--- src/rtl/seq_magnitude_compare.sv ---
// Multi-cycle magnitude comparator: DIGIT bits per clock, MSB digit first.
// Ports: iClk/iRst, iStart/iSigned/iData_a/iData_b in; oBusy/oDone/oResult/oDigits out.
module seq_magnitude_compare #(
    parameter  int WIDTH = 32,
    parameter  int DIGIT = 4,
    localparam int NDIG  = WIDTH / DIGIT,
    localparam int CW    = $clog2(NDIG + 1)
) (
    input  logic             iClk,
    input  logic             iRst,
    input  logic             iStart,
    input  logic             iSigned,
    input  logic [WIDTH-1:0] iData_a,
    input  logic [WIDTH-1:0] iData_b,
    output logic             oBusy,
    output logic             oDone,
    output logic [2:0]       oResult,
    output logic [CW-1:0]    oDigits
);

    generate
        if (DIGIT < 1 || DIGIT > WIDTH || (WIDTH % DIGIT) != 0) begin : g_bad_cfg
            $error("WIDTH must be a multiple of DIGIT");
        end
    endgenerate

    typedef enum logic {
        IDLE,
        CMP
    } state_t;

    state_t           state_q, state_d;
    logic [WIDTH-1:0] a_q, a_d;
    logic [WIDTH-1:0] b_q, b_d;
    logic [CW-1:0]    cnt_q, cnt_d;
    logic [CW-1:0]    dig_q, dig_d;
    logic [2:0]       res_q, res_d;
    logic             done_q, done_d;

    logic [CW-1:0]    cnt_inc;
    logic [DIGIT-1:0] top_a;
    logic [DIGIT-1:0] top_b;
    logic [WIDTH-1:0] msb_mask;

    // Flipping the sign bit maps two's-complement order onto unsigned order.
    assign msb_mask = {iSigned, {(WIDTH-1){1'b0}}};
    assign top_a    = a_q[WIDTH-1 -: DIGIT];
    assign top_b    = b_q[WIDTH-1 -: DIGIT];
    assign cnt_inc  = cnt_q + CW'(1);

    always_comb begin
        state_d = state_q;
        a_d     = a_q;
        b_d     = b_q;
        cnt_d   = cnt_q;
        dig_d   = dig_q;
        res_d   = res_q;
        done_d  = 1'b0;
        unique case (state_q)
            IDLE: begin
                if (iStart) begin
                    a_d     = iData_a ^ msb_mask;
                    b_d     = iData_b ^ msb_mask;
                    cnt_d   = '0;
                    state_d = CMP;
                end
            end
            CMP: begin
                cnt_d = cnt_inc;
                if (top_a != top_b) begin
                    res_d   = (top_a > top_b) ? 3'b100 : 3'b001;
                    dig_d   = cnt_inc;
                    done_d  = 1'b1;
                    state_d = IDLE;
                end else if (cnt_inc == CW'(NDIG)) begin
                    res_d   = 3'b010;
                    dig_d   = cnt_inc;
                    done_d  = 1'b1;
                    state_d = IDLE;
                end else begin
                    a_d = a_q << DIGIT;
                    b_d = b_q << DIGIT;
                end
            end
            default: state_d = IDLE;
        endcase
    end

    always_ff @(posedge iClk or posedge iRst) begin
        if (iRst) begin
            state_q <= IDLE;
            a_q     <= '0;
            b_q     <= '0;
            cnt_q   <= '0;
            dig_q   <= '0;
            res_q   <= 3'b000;
            done_q  <= 1'b0;
        end else begin
            state_q <= state_d;
            a_q     <= a_d;
            b_q     <= b_d;
            cnt_q   <= cnt_d;
            dig_q   <= dig_d;
            res_q   <= res_d;
            done_q  <= done_d;
        end
    end

    assign oBusy   = (state_q == CMP);
    assign oDone   = done_q;
    assign oResult = res_q;
    assign oDigits = dig_q;

endmodule

--- config.mk ---
export PLATFORM = asap7
export DESIGN_NAME = seq_magnitude_compare
export DESIGN_NICKNAME = d
export VERILOG_FILES = /design/src/rtl/seq_magnitude_compare.sv
export SDC_FILE = /design/constraint.sdc
export NUM_CORES = 1
export LEC_CHECK = 0
export ABC_AREA = 1
export BUFFER_PORTS_ARGS = -buffer_cell BUFx3_ASAP7_75t_R
export CAP_MARGIN = 40
export CELL_PAD_IN_SITES_DETAIL_PLACEMENT = 0
export CELL_PAD_IN_SITES_GLOBAL_PLACEMENT = 2
export CORE_MARGIN = 1
export CORE_UTILIZATION = 23
export CORNER = WC
export CTS_CLUSTER_DIAMETER = 25
export CTS_CLUSTER_SIZE = 8
export DETAILED_ROUTE_END_ITERATION = 10
export HOLD_SLACK_MARGIN = 15.0
export PLACE_DENSITY = 0.58
export SYNTH_ARGS = -nofsm -noshare
export SYNTH_HDL_FRONTEND = slang
export SYNTH_SLANG_ARGS = --single-unit
--- constraint.sdc ---
# times in ps, capacitances in fF
create_clock -name iClk -period 1335 [get_ports iClk]
set_clock_uncertainty 5 [all_clocks]
set_input_delay 333.75 -clock iClk [delete_from_list [all_inputs] [get_ports iClk]]
set_output_delay 333.75 -clock iClk [all_outputs]
set_load 10 [all_outputs]
# == Word-level counts from Yosys, hierarchy flattened ==
# Cells that the tools add are included.
# Widths: inputs -> output; s select.
# classes
add_sub_neg,1
n_lt_le_gt_ge,1
eq_ne,5
muxes,22
bitwise,3
n_reduce_logical,3
# ops
cell,count
$mux 32,6
$pmux 32 s2,2
$xor 32x32->32,2
$mux 4,3
$mux 3,3
$pmux 4 s2,1
$mux 1,6
$ne 2x2->1 const B,3
$add 4x1->4 const B,1
$eq 4x4->1 const B,1
$gt 4x4->1,1
$ne 4x4->1,1
$reduce_and 3->1,1
$pmux 1 s2,1
$reduce_and 2->1,1
$reduce_bool 2->1,1
$not 1->1,1
# word_totals
register_bits,77
in_bits,68
output_inout_bits,9
word_cells,42

# == Longest topological paths before layout ==
# logic_depth
ltp_word,5
mapped_depth,8
ltp_nobuf,7

# == Least setup slack after synthesis ==
# No wires, ideal clock.
# synth_timing
path_kind,register -> output
start,"reg state_q, in the netlist oBusy"
end,out oBusy
arrival_ps,218.7
setup_slack_ps,777.5
path_stages_with_launch,4
n_path_buf,2
cell_sequence,DFFASRHQNx1 > BUFx4f > INVx4 > BUFx2
# synth_rtl
element,line_no,text
start: declaration,32,"state_t state_q, state_d;"
start signal: assignment,99,state_q <= state_d;
end: declaration,15,"output logic oBusy,"
# No word-level cell between the ends.

# == Final worst setup path ==
# layout_timing
start,in iStart
end,reg a_q[13]
# layout_via
elab_chain_len,2
# layout_lines
element,line_no,text
start: declaration,11,"input logic iStart,"
$ne 2x2->1 (no source line),n/a,
$reduce_and 3->1 (no source line),n/a,
end signal: assignment,92,a_q <= '0;
end signal: assignment,100,a_q <= a_d;
end: declaration,33,"logic [WIDTH-1:0] a_q, a_d;"
# Every way passes these cells.
# A chain may end at the register's enable or synchronous reset.

==> Flow_metrics.wiki <==
{| class="wikitable"
! Metric !! Value
|-
| Routed len/inst || 2.116 µm
|-
| Main combinational cell family by area after synthesis || simple AND/OR/NAND/NOR gates
|-
| Via Count || 4769
|-
| Die area || 459.0 µm²
|-
| Total power per unit cell area || 4434 mW/mm²
|-
| Simple logic cell fraction of the synthesized area || 0.3735
|-
| DPL Wire Length || 1.221 mm
|-
| Sequential-to-total area share from yosys stat || 0.3364
|-
| Starting density of the core || 0.2335
|-
| Root buf cell || BUFx4
|-
| Worst-path fanout max || 29
|-
| Routed Wire Length || 1.750 mm
|-
| Non-filler instance count after layout || 827
|-
| Share of post-route cells with drive strength above 1 || 0.3489
|-
| Count of TritonRoute iterations in the first routing pass || 3
|-
| Area share of xor/xnor cells in the synthesized design || 0.02285
|-
| Yosys cell types || 27
|-
| Setup repair after global routing missed its margin || false
|-
| Area of all placed cells without fillers || 98.71 µm²
|-
| Number of buffers added for setup after CTS || 0
|-
| CTS clk-pin slew, worst paths || around 37 ps
|-
| Count of input and output buffers || 76
|-
| Clock insertion delay at the later pin of the skew report || between 90 and 100 ps
|-
| Number of antenna repair diodes || 0
|-
| CTS Sinks || 77
|-
| Post-cts repair resize count || 0
|-
| Gate Count Post-Synth || 546
|-
| Die Y || approximately 21 µm
|-
| M2 wire length || between 700 and 800 µm
|-
| Yosys reg bits || 77
|-
| Placed inst area || between 90 and 100 µm²
|-
| CP Launch Type || input pin
|-
| Minimum setup slack in the final design || 594.9 ps
|-
| Number of global-route vias before repair || 4716
|-
| Layout fillers || approximately 1.7k
|-
| Total routing usage reported by global routing || 0.04881
|-
| Lkg Pwr || 816.5 nW
|-
| Number of levels the H-tree was split into || 3
|-
| Cts hold-fix bufs || 0
|-
| Number of top-level pins || 77
|-
| Worst endpoint data arrival time || around 800 ps
|-
| Total length of routed M3 wires || 840 µm
|-
| Complex-gate fraction of the synthesized area || 0.1623
|-
| Post-placement worst setup slack || 517.0 ps
|-
| First-pass GRT wire length || 2.718 mm
|-
| Worst Tran Pin Value || 248.7 ps
|-
| Peak clock frequency supported by timing || 1351 MHz
|-
| YS warnings || 1
|-
| Average instance area after synthesis || 0.1589 µm²
|-
| Critical path data required time || 1393 ps
|-
| Worst supply voltage drop on vdd || 1.394 mV
|-
| Minimum clock period || 740.1 ps
|-
| Routability Congestion || 0.5108
|-
| DR DRC count || 0
|-
| Vias per cell || 5.767
|-
| CTS tree || done
|-
| Number of setup violations in the final report || 0
|-
| DRC violation total after the first TritonRoute iteration || 58
|-
| Outcome || complete, no violations
|-
| Kind of path behind the tightest hold check || flip-flop to flip-flop
|-
| GRT overflow || 0
|-
| Total number of nets in the final design || 748
|-
| Endpoint type of the worst setup path || flip-flop
|-
| Number of nets still failing antenna checks after routing || 0
|-
| Chip Width || between 20 and 25 µm
|-
| Count of final hold-check violations || 0
|-
| Final period utilization || 0.5544
|-
| Register-to-register path setup slack || around 670 ps
|-
| Std-Cell Core Area || between 300 and 400 µm²
|-
| Post-synth design cell area || just under 90 µm²
|-
| Crit Path Category || input pin to flip-flop
|-
| Maximum number of pins on one net before global-route repair || 80
|-
| Slew Limit Fails || 0
|-
| Design Power || 0.4377 mW
|-
| Final-layout setup total negative slack || 0 ps
|-
| Cells after DPL || roughly 810
|-
| Post-synthesis adder-cell area fraction || 0.003024
|-
| Max clock buf depth || 2
|-
| Clock buffer count from CTS || 9
|-
| M4 routed WL || 93 µm
|-
| Max transition margin || 0.2227
|-
| Max_cap viols || 0
|-
| Post-synthesis to final-layout area growth || 13.74%
|-
| Number of placement rows || 71
|}
## cell usage after synthesis (all sizes together)
cell type / instances / area, µm²
MAJ: 2 / 0.2624
AO22: 3 / 0.3937
XOR2: 8 / 1.283
XNOR2: 4 / 0.6998
DFFASRHQN: 77 / 29.19
AO21: 58 / 5.074
NAND2: 68 / 9.448
BUF: 40 / 5.147
NAND3: 56 / 16.33
OAI21: 72 / 8.398
TIEHI: 1 / 0.04374
OA21: 1 / 0.1021
AOI21: 1 / 0.1166
AND3: 1 / 0.1021
OR3: 8 / 0.6998
NOR2: 64 / 5.832
INV: 82 / 3.660
## where the power goes
part / switching, mW / total (mW) / internal (mW)
combinational: 0.188 / 0.294 / 0.105
sequential: 0.0192 / 0.106 / 0.0867
clock: 0.0194 / 0.0379 / 0.0184
total: 0.226 / 0.438 / 0.211
## cell usage in the layout, fill, tap and decap left out, types with 2 or more instances in the layout
master       synthesis  final
INVx4                1      2
INVx1               79     78
NAND3x2             56     56
NAND2x2             60     60
MAJx2                2      2
BUFx10               1      3
BUFx5                0      3
OR3x1                8      8
BUFx3                3     78
AO22x1               3      3
AO21x1              58     58
XNOR2x1              4      4
NAND2x1              8      8
NOR2x2               4      4
BUFx4                1      9
TIEHIx1              1     77
DFFASRHQNx1         77     77
OAI21x1             72     72
NOR2x1              60     60
INVx3                0      2
XOR2x2               8      8
BUFx2               18      7
## sequential cells by signal, summed over array words and instances (netlist names)
name and flops:
a_q 32, b_q 32, cnt_q 4, oBusy 1, oDigits 4, oDone 1
oResult 3
## cell type report
cell class / instances / area, µm² / area share
multi-input cells: 346 / 48.74 / 0.4938
flip-flops and latches: 77 / 29.19 / 0.2957
repair buffers: 87 / 7.684 / 0.07784
well taps: 142 / 4.141 / 0.04195
inverters: 82 / 3.762 / 0.03811
tie cells: 77 / 3.368 / 0.03412
clock buffers: 14 / 1.677 / 0.01699
clock inverters: 2 / 0.1458 / 0.001477
## routing by layer
| layer | vias up | part of all wire | GRT usage |
|---|---|---|---|
| M6 | 0 | 0 | 0 |
| M3 | 143 | 0.48 | 0.09319 |
| M2 | 2716 | 0.43 | 0.1145 |
| M7 | - | 0 | 0 |
| M5 | 0 | 0.035 | 0.01611 |
| M1 | 1857 | - | - |
| M4 | 53 | 0.053 | 0.01522 |
## through the flow
step                      hold WS [ps]  utilization
after floorplan                  74.13            -
after global placement           77.94       0.2607
after detailed placement         78.49       0.2607
after CTS                        78.07       0.2656
after global routing             80.54       0.2656
final                            76.90       0.2656
## critical path, stage by stage
cell and delay, ps:
BUFx3 22, NOR2x2 72, INVx6 129, BUFx6f 134, NAND3x2 34, NAND2x2 22
## cell families (layout without fill, tap and decap cells)
logic type	after synthesis	after routing
buffers and inverters	122	185
and+or+nand+nor	197	197
AOI/OAI and AO/OA	135	135
adders and majority gates	2	2
xor gates and xnor gates	12	12
other	1	77
DFF	77	77
## path summary, 6_finish.rpt
kind / cells past startpoint / end / startpoint
setup / recovery: 6 / a_q[13]$_DFFE_PP0P_ / iStart
hold / removal: 1 / oResult[2]$_DFFE_PP0P_ / oResult[2]$_DFFE_PP0P_
setup reg to reg: 6 / a_q[13]$_DFFE_PP0P_ / oBusy$_DFF_PP0_
hold reg to reg: 1 / oResult[2]$_DFFE_PP0P_ / oResult[2]$_DFFE_PP0P_
max in group asynchronous: 3 / b_q[21]$_DFFE_PP0P_ / iRst
min in group asynchronous: 2 / a_q[3]$_DFFE_PP0P_ / iRst
Power figures use the tool's default switching activity.
